--- config.mk ---
export PLATFORM = asap7
export DESIGN_NAME = multicycle_controller_flat
export DESIGN_NICKNAME = d
export VERILOG_FILES = /design/src/rtl/multicycle_controller_if.sv /design/src/rtl/multicycle_controller.sv /design/src/flat_wrapper.sv
export SDC_FILE = /design/constraint.sdc
export NUM_CORES = 1
export LEC_CHECK = 0
export CAP_MARGIN = 20
export CORE_ASPECT_RATIO = 0.7
export CORE_UTILIZATION = 39
export CORNER = BC
export CTS_CLUSTER_DIAMETER = 8
export DETAILED_ROUTE_END_ITERATION = 7
export DONT_BUFFER_PORTS = 1
export GPL_TIMING_DRIVEN = 0
export SKIP_CTS_REPAIR_TIMING = 1
export SYNTH_ARGS = -nofsm -noshare
export SYNTH_HDL_FRONTEND = slang
export SYNTH_SLANG_ARGS = --single-unit
--- constraint.sdc ---
# times in ps, capacitances in fF
create_clock -name clk -period 260 [get_ports clk]
set_input_delay 39 -clock clk [delete_from_list [all_inputs] [get_ports clk]]
set_output_delay 39 -clock clk [all_outputs]
set_load 5 [all_outputs]
--- src/rtl/multicycle_controller_if.sv ---
// Control bus between the multicycle controller and its datapath.
// master = controller side, slave = datapath side.
interface multicycle_controller_if;
  logic [6:0] op;
  logic [2:0] func3;
  logic [6:0] func7;
  logic       zero;
  logic       branchLEG;
  logic       mem_ready;
  logic       PCWrite;
  logic       AdrSrc;
  logic       MemWrite;
  logic       IRWrite;
  logic       RegWrite;
  logic [1:0] ResultSrc;
  logic [1:0] ALUSrcA;
  logic [1:0] ALUSrcB;
  logic [2:0] ALUControl;
  logic [2:0] ImmSrc;
  logic       illegal_op;
  logic       instr_done;

  modport master (
    input  op, func3, func7, zero, branchLEG, mem_ready,
    output PCWrite, AdrSrc, MemWrite, IRWrite, RegWrite, ResultSrc,
           ALUSrcA, ALUSrcB, ALUControl, ImmSrc, illegal_op, instr_done
  );

  modport slave (
    output op, func3, func7, zero, branchLEG, mem_ready,
    input  PCWrite, AdrSrc, MemWrite, IRWrite, RegWrite, ResultSrc,
           ALUSrcA, ALUSrcB, ALUControl, ImmSrc, illegal_op, instr_done
  );
endinterface

--- src/rtl/multicycle_controller.sv ---
// Moore-style control FSM for a multicycle RV32 subset datapath.
// Define MEM_WAIT_STATE_EN to make FETCH/MEMREAD/MEMWRITE wait for mem_ready.
module multicycle_controller (
  input  logic                   clk,
  input  logic                   rst_n,
  multicycle_controller_if.master bus
);
  localparam logic [3:0] S_FETCH    = 4'd0;
  localparam logic [3:0] S_DECODE   = 4'd1;
  localparam logic [3:0] S_EXER     = 4'd2;
  localparam logic [3:0] S_EXEI     = 4'd3;
  localparam logic [3:0] S_ALUWB    = 4'd4;
  localparam logic [3:0] S_MEMADR   = 4'd5;
  localparam logic [3:0] S_MEMREAD  = 4'd6;
  localparam logic [3:0] S_MEMWB    = 4'd7;
  localparam logic [3:0] S_MEMWRITE = 4'd8;
  localparam logic [3:0] S_BRANCH   = 4'd9;
  localparam logic [3:0] S_JAL      = 4'd10;
  localparam logic [3:0] S_JALR1    = 4'd11;
  localparam logic [3:0] S_JALR2    = 4'd12;
  localparam logic [3:0] S_LUI      = 4'd13;

  localparam logic [6:0] OP_R    = 7'b0110011;
  localparam logic [6:0] OP_I    = 7'b0010011;
  localparam logic [6:0] OP_LD   = 7'b0000011;
  localparam logic [6:0] OP_ST   = 7'b0100011;
  localparam logic [6:0] OP_BR   = 7'b1100011;
  localparam logic [6:0] OP_JAL  = 7'b1101111;
  localparam logic [6:0] OP_JALR = 7'b1100111;
  localparam logic [6:0] OP_LUI  = 7'b0110111;

  localparam logic [2:0] ALU_ADD = 3'b000;
  localparam logic [2:0] ALU_SUB = 3'b001;
  localparam logic [2:0] ALU_AND = 3'b010;
  localparam logic [2:0] ALU_OR  = 3'b011;
  localparam logic [2:0] ALU_XOR = 3'b100;
  localparam logic [2:0] ALU_SLT = 3'b101;

  localparam logic [2:0] IMM_I = 3'b000;
  localparam logic [2:0] IMM_S = 3'b001;
  localparam logic [2:0] IMM_J = 3'b010;
  localparam logic [2:0] IMM_B = 3'b011;
  localparam logic [2:0] IMM_U = 3'b100;

  logic ready;
`ifdef MEM_WAIT_STATE_EN
  assign ready = bus.mem_ready;
`else
  logic unused_mem_ready;
  assign unused_mem_ready = bus.mem_ready;
  assign ready = 1'b1;
`endif

  logic [3:0] state;
  logic [3:0] next_state;

  always_ff @(posedge clk or negedge rst_n) begin
    if (!rst_n) state <= S_FETCH;
    else        state <= next_state;
  end

  always_comb begin
    next_state = state;
    case (state)
      S_FETCH:    if (ready) next_state = S_DECODE;
      S_DECODE: begin
        case (bus.op)
          OP_R:         next_state = S_EXER;
          OP_I:         next_state = S_EXEI;
          OP_LD, OP_ST: next_state = S_MEMADR;
          OP_BR:        next_state = S_BRANCH;
          OP_JAL:       next_state = S_JAL;
          OP_JALR:      next_state = S_JALR1;
          OP_LUI:       next_state = S_LUI;
          default:      next_state = S_FETCH;
        endcase
      end
      S_EXER, S_EXEI:   next_state = S_ALUWB;
      S_MEMADR:         next_state = (bus.op == OP_ST) ? S_MEMWRITE : S_MEMREAD;
      S_MEMREAD:        if (ready) next_state = S_MEMWB;
      S_MEMWRITE:       if (ready) next_state = S_FETCH;
      S_JAL, S_JALR2:   next_state = S_ALUWB;
      S_JALR1:          next_state = S_JALR2;
      S_ALUWB, S_MEMWB, S_BRANCH, S_LUI: next_state = S_FETCH;
      default:          next_state = S_FETCH;
    endcase
  end

  logic       pc_write, adr_src, mem_write, ir_write, reg_write, illegal, done;
  logic [1:0] result_src, alu_src_a, alu_src_b;
  logic [2:0] alu_control, imm_src;

  always_comb begin
    pc_write    = 1'b0;
    adr_src     = 1'b0;
    mem_write   = 1'b0;
    ir_write    = 1'b0;
    reg_write   = 1'b0;
    illegal     = 1'b0;
    done        = 1'b0;
    result_src  = 2'b00;
    alu_src_a   = 2'b00;
    alu_src_b   = 2'b00;
    alu_control = ALU_ADD;
    imm_src     = IMM_I;
    case (state)
      S_FETCH: begin
        ir_write   = ready;
        pc_write   = ready;
        alu_src_b  = 2'b10;
        result_src = 2'b10;
      end
      S_DECODE: begin
        // Precompute the branch/jump target OldPC+imm into ALUOut.
        alu_src_a = 2'b01;
        alu_src_b = 2'b01;
        imm_src   = (bus.op == OP_BR) ? IMM_B : (bus.op == OP_JAL) ? IMM_J : IMM_I;
        case (bus.op)
          OP_R, OP_I, OP_LD, OP_ST, OP_BR, OP_JAL, OP_JALR, OP_LUI: illegal = 1'b0;
          default: illegal = 1'b1;
        endcase
      end
      S_EXER: begin
        alu_src_a = 2'b10;
        case ({bus.func7, bus.func3})
          10'b0100000_000: alu_control = ALU_SUB;
          10'b0000000_111: alu_control = ALU_AND;
          10'b0000000_110: alu_control = ALU_OR;
          10'b0000000_010: alu_control = ALU_SLT;
          default:         alu_control = ALU_ADD;
        endcase
      end
      S_EXEI: begin
        alu_src_a = 2'b10;
        alu_src_b = 2'b01;
        case (bus.func3)
          3'b100:  alu_control = ALU_XOR;
          3'b110:  alu_control = ALU_OR;
          3'b010:  alu_control = ALU_SLT;
          default: alu_control = ALU_ADD;
        endcase
      end
      S_ALUWB: begin
        reg_write = 1'b1;
        done      = 1'b1;
      end
      S_MEMADR: begin
        alu_src_a = 2'b10;
        alu_src_b = 2'b01;
        imm_src   = (bus.op == OP_ST) ? IMM_S : IMM_I;
      end
      S_MEMREAD: adr_src = 1'b1;
      S_MEMWB: begin
        result_src = 2'b01;
        reg_write  = 1'b1;
        done       = 1'b1;
      end
      S_MEMWRITE: begin
        adr_src   = 1'b1;
        mem_write = 1'b1;
        done      = ready;
      end
      S_BRANCH: begin
        alu_src_a = 2'b10;
        done      = 1'b1;
        case (bus.func3)
          3'b000: begin alu_control = ALU_SUB; pc_write = bus.zero;       end
          3'b001: begin alu_control = ALU_SUB; pc_write = !bus.zero;      end
          3'b100: begin alu_control = ALU_SLT; pc_write = bus.branchLEG;  end
          3'b101: begin alu_control = ALU_SLT; pc_write = !bus.branchLEG; end
          default: ;
        endcase
      end
      S_JAL, S_JALR2: begin
        alu_src_a = 2'b01;
        alu_src_b = 2'b10;
        pc_write  = 1'b1;
      end
      S_JALR1: begin
        alu_src_a = 2'b10;
        alu_src_b = 2'b01;
      end
      S_LUI: begin
        imm_src    = IMM_U;
        result_src = 2'b11;
        reg_write  = 1'b1;
        done       = 1'b1;
      end
      default: ;
    endcase
  end

  // Strobes are masked by rst_n so nothing fires while reset is held.
  assign bus.PCWrite    = pc_write  & rst_n;
  assign bus.IRWrite    = ir_write  & rst_n;
  assign bus.MemWrite   = mem_write & rst_n;
  assign bus.RegWrite   = reg_write & rst_n;
  assign bus.illegal_op = illegal   & rst_n;
  assign bus.instr_done = done      & rst_n;
  assign bus.AdrSrc     = adr_src;
  assign bus.ResultSrc  = result_src;
  assign bus.ALUSrcA    = alu_src_a;
  assign bus.ALUSrcB    = alu_src_b;
  assign bus.ALUControl = alu_control;
  assign bus.ImmSrc     = imm_src;
endmodule

--- src/flat_wrapper.sv ---
// flat-port wrapper written by rule: the top's interface ports become plain ports
module multicycle_controller_flat 
  (clk, rst_n, bus_op, bus_func3, bus_func7, bus_zero, bus_branchLEG, bus_mem_ready, bus_PCWrite, bus_AdrSrc, bus_MemWrite, bus_IRWrite, bus_RegWrite, bus_ResultSrc, bus_ALUSrcA, bus_ALUSrcB, bus_ALUControl, bus_ImmSrc, bus_illegal_op, bus_instr_done);
  multicycle_controller_if bus_i ();
  input  logic clk;
  input  logic rst_n;
  input wire logic [$bits(bus_i.op)-1:0] bus_op;
  input wire logic [$bits(bus_i.func3)-1:0] bus_func3;
  input wire logic [$bits(bus_i.func7)-1:0] bus_func7;
  input wire logic [$bits(bus_i.zero)-1:0] bus_zero;
  input wire logic [$bits(bus_i.branchLEG)-1:0] bus_branchLEG;
  input wire logic [$bits(bus_i.mem_ready)-1:0] bus_mem_ready;
  output wire logic [$bits(bus_i.PCWrite)-1:0] bus_PCWrite;
  output wire logic [$bits(bus_i.AdrSrc)-1:0] bus_AdrSrc;
  output wire logic [$bits(bus_i.MemWrite)-1:0] bus_MemWrite;
  output wire logic [$bits(bus_i.IRWrite)-1:0] bus_IRWrite;
  output wire logic [$bits(bus_i.RegWrite)-1:0] bus_RegWrite;
  output wire logic [$bits(bus_i.ResultSrc)-1:0] bus_ResultSrc;
  output wire logic [$bits(bus_i.ALUSrcA)-1:0] bus_ALUSrcA;
  output wire logic [$bits(bus_i.ALUSrcB)-1:0] bus_ALUSrcB;
  output wire logic [$bits(bus_i.ALUControl)-1:0] bus_ALUControl;
  output wire logic [$bits(bus_i.ImmSrc)-1:0] bus_ImmSrc;
  output wire logic [$bits(bus_i.illegal_op)-1:0] bus_illegal_op;
  output wire logic [$bits(bus_i.instr_done)-1:0] bus_instr_done;
  assign bus_i.op = bus_op;
  assign bus_i.func3 = bus_func3;
  assign bus_i.func7 = bus_func7;
  assign bus_i.zero = bus_zero;
  assign bus_i.branchLEG = bus_branchLEG;
  assign bus_i.mem_ready = bus_mem_ready;
  assign bus_PCWrite = bus_i.PCWrite;
  assign bus_AdrSrc = bus_i.AdrSrc;
  assign bus_MemWrite = bus_i.MemWrite;
  assign bus_IRWrite = bus_i.IRWrite;
  assign bus_RegWrite = bus_i.RegWrite;
  assign bus_ResultSrc = bus_i.ResultSrc;
  assign bus_ALUSrcA = bus_i.ALUSrcA;
  assign bus_ALUSrcB = bus_i.ALUSrcB;
  assign bus_ALUControl = bus_i.ALUControl;
  assign bus_ImmSrc = bus_i.ImmSrc;
  assign bus_illegal_op = bus_i.illegal_op;
  assign bus_instr_done = bus_i.instr_done;
  multicycle_controller u_core (.clk(clk), .rst_n(rst_n), .bus(bus_i));
endmodule
* Word level (Yosys, flattened, before mapping)
Index checks and enable logic that the tools add are counted.
Operators by class: equal/unequal tests 30, muxes and demuxes 23, bitwise gates (word level) 6, reduce and logical (&&, ||, !) cells 16
Operator list (number):
- 4-bit case mux with 7 select lines | 1
- 3-bit case mux with 3 select lines | 3
- 4-bit == test, second input constant | 6
- 4-bit case mux with 6 select lines | 1
- 7-bit by 6-bit == test with 1-bit output, second input constant | 3
- 7-bit == test, second input constant | 3
- 10-bit by 3-bit == test with 1-bit output, second input constant | 2
- 4-bit by 3-bit == test with 1-bit output, second input constant | 4
- 3-bit case mux with 4 select lines | 1
- 10-bit by 2-bit == test with 1-bit output, second input constant | 1
- 10-bit by 9-bit == test with 1-bit output, second input constant | 1
- 5-bit OR reduction | 2
- 3-bit == test, second input constant | 3
- 3-bit OR reduction | 3
- 4-bit by 2-bit == test with 1-bit output, second input constant | 2
- 1-bit two-way mux | 8
- 2-bit case mux with 2 select lines | 2
- 2-bit OR reduction | 4
- 4-bit OR reduction | 2
- 8-bit OR reduction | 1
- 7-bit by 2-bit == test with 1-bit output, second input constant | 1
- 7-bit by 5-bit == test with 1-bit output, second input constant | 1
- 1-bit bitwise AND | 6
- 2-bit case mux with 3 select lines | 1
- other kinds (12) | 13
Word-level totals: register bits 4, input port bits 22, output and inout bits 19, word-level logic and storage cells 76

* Depth between registers and ports, before layout
Gate-level depths: netlist (run 1).
word-level depth 5, depth in mapped cells 6, gate-level depth less buffers 5

* Worst setup path after synthesis (run 1)
No wires, ideal clock.
path kind register -> output, from register u_core.state[2], to output bus_ImmSrc[0], data arrival time 159.3 ps, data required time 221.0 ps, slack 61.7 ps, stages on the path, launching flop included 7, path buffers 1, path through DFFASRHQNx1 > INVx1 > BUFx2 > AND2x2 > AND2x2 > AND4x1 > AO21x1
On the way: cells in the longest elaborated chain, start to end 2, elaborated cells on any way between the ends 4, classes of those cells 3 x eq/ne; 1 x mux
Ends and longest elaborated chain:
- start, declared | RTL line multicycle_controller.sv:54 | logic [3:0] state;
- start signal, assigned | RTL line multicycle_controller.sv:59 | else state <= next_state;
- 4-bit == test, or another cell as far along | RTL line multicycle_controller.sv:106 | case (state)
- 3-bit case mux with 3 select lines * | RTL line multicycle_controller.sv:106
- end, declared | RTL line flat_wrapper.sv:22 | output wire logic [$bits(bus_i.ImmSrc)-1:0] bus_ImmSrc;
Every way passes the cells marked *; elsewhere a longest branch is shown, timed or not.

* Final worst setup path (run 1)
Same ends and word-level chain as after synthesis.

==> results of run 1 <==
per-layer routing:
layer,vias to the layer above,track usage [%]
M7,-,0
M6,0,0
M5,0,3.43
M4,33,2.36
M3,118,12.1
M2,627,14.8
M1,462,-
critical path, delay by kind of cell, from the launching register on:
kind,cells,cell delay (ps)
AND/OR/NAND/NOR,3,62
flip-flops,1,49
buffers and inverters,2,37
AO/OA/AOI/OAI,1,25
cells in the final DEF, fill, tap and decap left out:
cell         Yosys  layout
OAI21x1          1       1
OR4x1            1       1
XNOR2x2          2       2
INVx2            3       3
NOR2x1           8       8
AND4x1           6       6
OR5x1            1       1
BUFx3            1       1
AND5x2           1       1
OR3x2            1       1
INVx1           12      12
BUFx2            5       9
OR2x2            1       1
OR3x1            6       6
AO221x1          1       1
OA21x2           8       8
OA211x2          4       4
BUFx6f           3       3
AO222x2          1       1
NAND2x1          5       5
NAND3x1          1       1
AND2x2          14      14
AND5x1           3       3
DFFASRHQNx1      4       4
TIEHIx1          1       4
AND3x1          15      15
AO21x1          14      14
AO32x1           3       3
worst max-delay path by stage:
stage	endpoint	slack (ps)	cells after the start
floorplan	bus_ImmSrc[0]	62	6
finish	bus_ImmSrc[0]	20	6
global placement	bus_ImmSrc[0]	50	6
CTS	bus_ImmSrc[0]	21	6
detailed placement	bus_ImmSrc[0]	50	6
global route	bus_ImmSrc[0]	13	6
cells by family after synthesis:
| group | synth area share [%] |
|---|---|
| XOR/XNOR | 2.51 |
| other | 0.342 |
| buffers and inverters | 12.4 |
| AO/OA/AOI/OAI | 25.8 |
| AND/OR/NAND/NOR | 47.1 |
| flip-flops | 11.9 |
metrics by stage:
stage,area [um2],power (uW),utilization [%],cells,setup slack (ps)
after global routing,14.2,347,45.5,167,13.4
after detailed placement,13.9,309,44.5,163,49.6
final,14.2,334,45.5,167,20.2
after global placement,13.9,307,44.5,163,49.7
after floorplan,12.9,287,-,129,61.7
after CTS,14.1,334,45.2,166,20.9
report_power, final:
part,internal (uW),switching (uW),leakage (uW)
Clock,15.2,9.69,0.000130
Combinational,112,162,0.00906
Sequential,29.7,5.96,0.000424
cell type report:
cell class	instances	area, um2	area share [%]
buffer	9	0.889	6.26
inverter	15	0.700	4.93
tie	4	0.175	1.23
multi-input combinational	97	9.64	67.9
timing repair buffer	1	0.0729	0.513
sequential	4	1.52	10.7
clock buffer	3	0.219	1.54
tap	34	0.991	6.98
==> results.toml, run 1 <==
[status]
outcome = "finished, final reports clean"

[global_route]
grt_max_degree = 11
grt_pass1_wl_um = 506
grt_overflow = 0
grt_pass1_vias = 1150
grt_use_total_pct = 6.68

[clock_network]
clock-sinks = 4
cts_tree = "built"
h-tree-depth = 1
clk_latency_ps = 25
root_buffer = "BUFx2"
path_clk_slew_ps = 7
numCtsBuffers = 3
clk_path_buf_depth = 2

[worst_hold_path]
hp-class = "in -> async"

[final_layout]
top_register = "u_core.state"
n_antenna_cell = 0
largest_reg_flops = 4
area_growth_pct = 11.1
fillers = 196
nets = 157
reg_top3 = "u_core.state (4)"
drive_above_1_share_pct = 36.1

[floorplanning]
rows = 17
die_height_um = 6.79
pin_count = 41
die_w_um = 8.84
dieArea_um2 = 60.0
coreArea_um2 = 31.2
initial_utilization_pct = 40.9

[timing]
hold_slack_ps = 8.58
slew_headroom_pct = 87.8
min_period_ps = 240
fin_skew_ps = 0.744
fin_tns_setup_ps = 0
worst_slew_pin_slew_ps = 39.1
setup_viol = 0
rsz0062_at_grt = "no"
fmax_mhz = 4170
finalHoldViolations = 0
period_share_pct = 92.2
drv_slew = 0

[synth]
syn-instance-count = 126
synth.most_common_cell = "AND3x1"
ys_ff_latch = 4
yosysSeqAreaShare_pct = 11.9
yosysTopAreaCellShare_pct = 11.9
yosysUniqueCellTypes = 28
avgSynthCellArea_um2 = 0.101
synth_ff_type = "DFFASRHQNx1"
syn_area_um2 = 12.8
yosysTopAreaCell = "DFFASRHQNx1"
synth_common_cells = "AND3x1 (15), AND2x2 (14), AO21x1 (14)"
synthTopCellsByArea = "DFFASRHQNx1 (12%), AND3x1 (10%), AND2x2 (9.6%), AO21x1 (9.6%), OA21x2 (6.4%)"
synthArstFlopShare_pct = 100
ys_warn_count = 1

[worst_setup_path]
start_kind = "register"
critical_path.reg2reg.startpoint = "u_core.state[2]$_DFF_PN0_"
critPathMostFrequentCell = "AND2x2"
slowest_delay_ps = 49
worstPathArrival_ps = 201
rrSetupSlack_ps = 84
cp.required_ps = 221
end_kind = "primary output"
r2r_cells = 6
critPathMaxFanout = 10
cpMaxStageDelayCell = "DFFASRHQNx1"
path_cells = "INVx1, BUFx2, AND2x2, AND2x2, AND4x1, AO21x1"
crit_path_start = "u_core.state[2]$_DFF_PN0_"
crit_type = "reg -> out"
r2r-end = "u_core.state[3]$_DFF_PN0_"

[routing]
wl_m2_um = 105
via_per_inst = 7.43
top_layer = "M5"
num_vias = 1240
wl_per_cell_um = 1.87
route.detailed.drc = 0
wl_m3_um = 133
wl_m4_um = 45
ant_nets = 0
drt_pass1_iterations = 2
drt_iter0_markers = 57
wl_um = 313

[flow_run]
maxCapViolCount = 0

[placed_design]
gp_congestion = 0.488
hpwl_um = 255
port_buffers = 0

[power_and_ir_drop]
p_per_area_nw_per_um2 = 23600
cellLeakagePower_uw = 0.00961
worst_ir_drop_vdd_uv = 3950
No activity file was read; power rests on OpenSTA's default activity.
==> run 2: changes to the inputs <==
--- a/config.mk
+++ b/config.mk
@@ -6,13 +6,14 @@
 export NUM_CORES = 1
 export LEC_CHECK = 0
 export CAP_MARGIN = 20
-export CORE_ASPECT_RATIO = 0.7
-export CORE_UTILIZATION = 39
+export CORE_UTILIZATION = 57
 export CORNER = BC
 export CTS_CLUSTER_DIAMETER = 8
 export DETAILED_ROUTE_END_ITERATION = 7
 export DONT_BUFFER_PORTS = 1
 export GPL_TIMING_DRIVEN = 0
+export PLACE_DENSITY = 0.75
+export SETUP_SLACK_MARGIN = 15.0
 export SKIP_CTS_REPAIR_TIMING = 1
 export SYNTH_ARGS = -nofsm -noshare
 export SYNTH_HDL_FRONTEND = slang
==> run 2 against run 1 <==
Global-route usage up 0.76 points; register-to-register slack better by 4 ps; first-iteration DRC count down 67%; non-clock buffer count unchanged; setup slack gained 4.7 ps; sequential cell count unchanged; count of clock-buffer cells in the layout did not move; cell count stayed put; combinational power is essentially flat; clock skew hardly changed; critical path depth did not move.
==> results.toml, run 2 (synthesized netlist as in run 1, its figures left out) <==
[final_layout]
most-common-layout-cells = "AND3x1 (15), AND2x2 (14), AO21x1 (14), INVx1 (12), BUFx2 (9)"
drive_above_1_share_pct = 36.1
area_growth_pct = 11.1
top_register = "u_core.state"
n_antenna_cell = 0
nets = 157
fillers = 139
final_common_cell = "AND3x1"
reg_top3 = "u_core.state (4)"
largest_reg_flops = 4

[routing]
drt_pass1_iterations = 2
route.detailed.drc = 0
wl_um = 275
drt_iter0_markers = 19
wl_per_cell_um = 1.65
ant_nets = 0
via_per_inst = 7.09
num_vias = 1184

[worst_setup_path]
r2r-end = "u_core.state[3]$_DFF_PN0_"
start_kind = "register"
r2r_cells = 6
end_kind = "primary output"
critical_path.reg2reg.startpoint = "u_core.state[2]$_DFF_PN0_"
cp.required_ps = 221
rrSetupSlack_ps = 88
crit_type = "reg -> out"
worstPathArrival_ps = 196
critPathMaxFanout = 10

[global_route]
grt_pass1_wl_um = 441
grt_pass1_vias = 1106
grt_max_degree = 11
grt_use_total_pct = 7.45
grt_overflow = 0

[timing]
finalHoldViolations = 0
worst_slew_pin_slew_ps = 39.0
slew_headroom_pct = 87.8
fin_tns_setup_ps = 0
min_period_ps = 235
rsz0062_at_grt = "no"
period_share_pct = 90.4
fmax_mhz = 4250
drv_slew = 0
fin_skew_ps = 0.703
setup_viol = 0

[worst_hold_path]
hp-class = "in -> async"

[flow_run]
maxCapViolCount = 0

[clock_network]
clk_path_buf_depth = 2
numCtsBuffers = 3
path_clk_slew_ps = 7
clk_latency_ps = 25
h-tree-depth = 1
root_buffer = "BUFx2"
clock-sinks = 4
cts_tree = "built"

[status]
outcome = "finished, final reports clean"

[power_and_ir_drop]
cellLeakagePower_uw = 0.00961
worst_ir_drop_vdd_uv = 6800
p_per_area_nw_per_um2 = 23300
p_total_uw = 331

[placed_design]
gp_congestion = 0.497
port_buffers = 0
hpwl_um = 224

[floorplanning]
initial_utilization_pct = 59.3
dieArea_um2 = 45.4
rows = 17
die_height_um = 6.74
pin_count = 41
coreArea_um2 = 21.6
die_w_um = 6.74
==> run 2: cell counts in the layout (fill, tap and decap cells not counted) <==
Identical to the previous run, type by type.
==> run 2: area by class of cell <==
type	count	area, um2	share of cell area, %
sequential	4	1.52	10.7
tie	4	0.175	1.23
timing repair buffer	1	0.0729	0.513
clock buffer	3	0.219	1.54
inverter	15	0.700	4.93
tap	34	0.991	6.98
multi-input combinational	97	9.64	67.9
buffer	9	0.889	6.26
==> run 2: worst max-delay path by stage <==
| stage | from | slack (ps) | depth (start not counted) | end |
|---|---|---|---|---|
| 2_1_floorplan | u_core.state[2]$_DFF_PN0_ | 62 | 6 | bus_ImmSrc[0] |
| 3_3_place_gp | u_core.state[2]$_DFF_PN0_ | 53 | 6 | bus_ImmSrc[0] |
| 3_5_place_dp | u_core.state[2]$_DFF_PN0_ | 53 | 6 | bus_ImmSrc[0] |
| 4_1_cts | u_core.state[2]$_DFF_PN0_ | 26 | 6 | bus_ImmSrc[0] |
| 5_1_grt | u_core.state[2]$_DFF_PN0_ | 18 | 6 | bus_ImmSrc[0] |
| 6_report | u_core.state[2]$_DFF_PN0_ | 25 | 6 | bus_ImmSrc[0] |
==> run 2: where the power goes <==
part           leakage (uW)  switching, uW  internal, uW
Sequential         0.000424           5.25          29.7
Clock              0.000130           8.75          15.2
Combinational       0.00906            160           112
Total               0.00961            174           157
==> run 2: critical path: stages, from the launching register on <==
cell	delay, ps
DFFASRHQNx1	47
INVx1	12
BUFx2	24
AND2x2	18
AND2x2	18
AND4x1	25
AO21x1	25
==> run 2: routing by layer <==
metal / share of wire (%) / vias to the layer above / track usage (%) / wire length (um)
M1: - / 462 / - / -
M5: 6.9 / 0 / 3.28 / 19
M2: 32 / 612 / 15.2 / 88
M3: 47 / 86 / 14.9 / 130
M6: 0 / 0 / 0 / 0
M4: 13 / 24 / 3.01 / 36
M7: 0 / - / 0 / 0
==> run 2: metrics by stage <==
stage	setup slack [ps]	cell area [um2]	hold slack [ps]	instances	utilization [%]
5_1_grt	18.3	14.2	8.43	167	65.9
2_1_floorplan	61.7	12.9	22.1	129	-
4_1_cts	25.8	14.1	-4.08	166	65.5
6_report	24.9	14.2	9.26	167	65.9
3_5_place_dp	53.0	13.9	22.4	163	64.5
3_3_place_gp	53.1	13.9	22.4	163	64.5
==> run 3: changes to the inputs <==
--- a/config.mk
+++ b/config.mk
@@ -6,13 +6,16 @@
 export NUM_CORES = 1
 export LEC_CHECK = 0
 export CAP_MARGIN = 20
-export CORE_UTILIZATION = 57
+export CELL_PAD_IN_SITES_DETAIL_PLACEMENT = 0
+export CELL_PAD_IN_SITES_GLOBAL_PLACEMENT = 1
+export CORE_ASPECT_RATIO = 0.7
+export CORE_UTILIZATION = 48
 export CORNER = BC
-export CTS_CLUSTER_DIAMETER = 8
+export CTS_CLUSTER_DIAMETER = 5
 export DETAILED_ROUTE_END_ITERATION = 7
 export DONT_BUFFER_PORTS = 1
 export GPL_TIMING_DRIVEN = 0
-export PLACE_DENSITY = 0.75
+export PLACE_DENSITY_LB_ADDON = 0.1
 export SETUP_SLACK_MARGIN = 15.0
 export SKIP_CTS_REPAIR_TIMING = 1
 export SYNTH_ARGS = -nofsm -noshare
==> run 3 against run 2 <==
Critical path depth unchanged; die area increased by 14%; sequential power increased by 3%; setup slack got worse by 5.3 ps; global-route usage decreased by 0.68 points; worst hold slack improved by 0.076 ps; clock skew about the same; cell area decreased by 0.82%.
==> results.toml, run 3 (synthesized netlist as in run 1, its figures left out) <==
[flow_run]
maxCapViolCount = 0

[global_route]
use_m3_pct = 11.1
use_m4_pct = 2.96
busiest_layer = "M2"
grt_pass1_vias = 1039
grt_overflow = 0
grt_max_degree = 11
grt_pass1_wl_um = 460
grt_util_m2_pct = 16.1
grt_use_total_pct = 6.77

[power_and_ir_drop]
p_per_area_nw_per_um2 = 23600
worst_ir_drop_vdd_uv = 3780
p_sw_uw = 175
seqPwrFrac_pct = 10.8
cellLeakagePower_uw = 0.00961
swShare_pct = 52.8
intPower_uw = 157
clockPowerShare_pct = 7.1
p_comb_share_pct = 82.1

[worst_setup_path]
path_cells = "INVx1, BUFx2, AND2x2, AND2x2, AND4x1, AO21x1"
end_kind = "primary output"
cpMaxStageDelayCell = "DFFASRHQNx1"
cp.required_ps = 221
rrSetupSlack_ps = 83
critPathMaxFanout = 10
worstPathArrival_ps = 201
critPathMostFrequentCell = "AND2x2"
critPathTopFamily = "simple AND/OR/NAND/NOR gates"
critPathBufInv = 2
slowest_delay_ps = 49
crit_type = "reg -> out"
start_kind = "register"

[placed_design]
hpwl_um = 230
gp_congestion = 0.527
dp_cells = 159
port_buffers = 0

[clock_network]
clk_latency_ps = 25
root_buffer = "BUFx2"
cts_tree = "built"
numCtsBuffers = 3
path_clk_slew_ps = 7
h-tree-depth = 1
clock-sinks = 4
clk_path_buf_depth = 2

[timing]
finalHoldViolations = 0
fmax_mhz = 4160
drv_slew = 0
fin_tns_setup_ps = 0
fin_skew_ps = 0.749
min_period_ps = 240
rsz0062_at_grt = "no"
period_share_pct = 92.5
slew_headroom_pct = 87.8
setup_viol = 0
worst_slew_pin_slew_ps = 39.1

[floorplanning]
initial_utilization_pct = 51.7
pin_count = 41
rows = 15
coreArea_um2 = 24.7
die_height_um = 6.32
die_w_um = 8.17
dieArea_um2 = 51.6

[final_layout]
largest_reg_flops = 4
multiInputGateArea_um2 = 9.64
final_common_cell = "AND3x1"
n_antenna_cell = 0
ff_latch_area_um2 = 1.52
layout.cells.non_filler = 163
drive_above_1_share_pct = 36.1
final_util_pct = 57.0
top_register = "u_core.state"
nets = 157
reg_top3 = "u_core.state (4)"
fillers = 154
most-common-layout-cells = "AND3x1 (15), AND2x2 (14), AO21x1 (14), INVx1 (12), BUFx2 (9)"
area_growth_pct = 10.1

[routing]
via_per_inst = 7.37
wl_per_cell_um = 1.78
ant_nets = 0
drt_iter0_markers = 32
wl_um = 290
num_vias = 1202
drt_pass1_iterations = 2
route.detailed.drc = 0

[worst_hold_path]
hp-class = "in -> async"

[status]
outcome = "finished, final reports clean"
==> run 3: cell counts in the layout (fill, tap and decap cells not counted) <==
No cell type changed its count.
==> run 3: per-layer routing <==
metal,wire length (um),vias up
M7,0,-
M6,0,0
M5,18,0
M4,34,26
M3,125,100
M2,111,614
M1,-,462
==> run 3: power by group through the flow <==
stage          Clock, uW  Sequential (uW)  Combinational (uW)
2_1_floorplan          0             34.8                 252
3_3_place_gp           0             35.7                 271
3_5_place_dp           0             36.1                 271
4_1_cts             23.8             35.9                 271
5_1_grt             25.2             36.3                 281
6_report            23.6             35.8                 272
==> run 3: layout make-up <==
type | count | area share [%]
clock buffers | 3 | 1.55
flip-flops and latches | 4 | 10.8
repair buffers | 1 | 0.518
tie cells | 4 | 1.24
inverters | 15 | 4.97
plain buffers | 9 | 6.31
multi-input cells | 97 | 68.4
well taps | 30 | 6.21
==> run 3: stage by stage <==
| step | instance area [um2] | worst slack (ps) | power, uW | hold WS (ps) |
|---|---|---|---|---|
| after floorplan | 12.9 | 61.7 | 287 | 22.1 |
| after global placement | 13.8 | 48.7 | 307 | 22.4 |
| after detailed placement | 13.8 | 48.6 | 307 | 22.4 |
| after CTS | 14.0 | 21.2 | 331 | -4.00 |
| after global routing | 14.1 | 15.8 | 343 | 7.97 |
| final | 14.1 | 19.5 | 332 | 9.34 |
==> run 3: worst paths after layout <==
| path | endpoint | depth (start not counted) | from |
|---|---|---|---|
| setup / recovery | bus_ImmSrc[0] | 6 | u_core.state[2]$_DFF_PN0_ |
| hold / removal | u_core.state[1]$_DFF_PN0_ | 1 | rst_n |
| setup reg to reg | u_core.state[3]$_DFF_PN0_ | 6 | u_core.state[2]$_DFF_PN0_ |
| hold reg to reg | u_core.state[0]$_DFF_PN0_ | 3 | u_core.state[3]$_DFF_PN0_ |
| max in group asynchronous | u_core.state[2]$_DFF_PN0_ | 1 | rst_n |
| min in group clk | u_core.state[3]$_DFF_PN0_ | 2 | bus_op[5] |
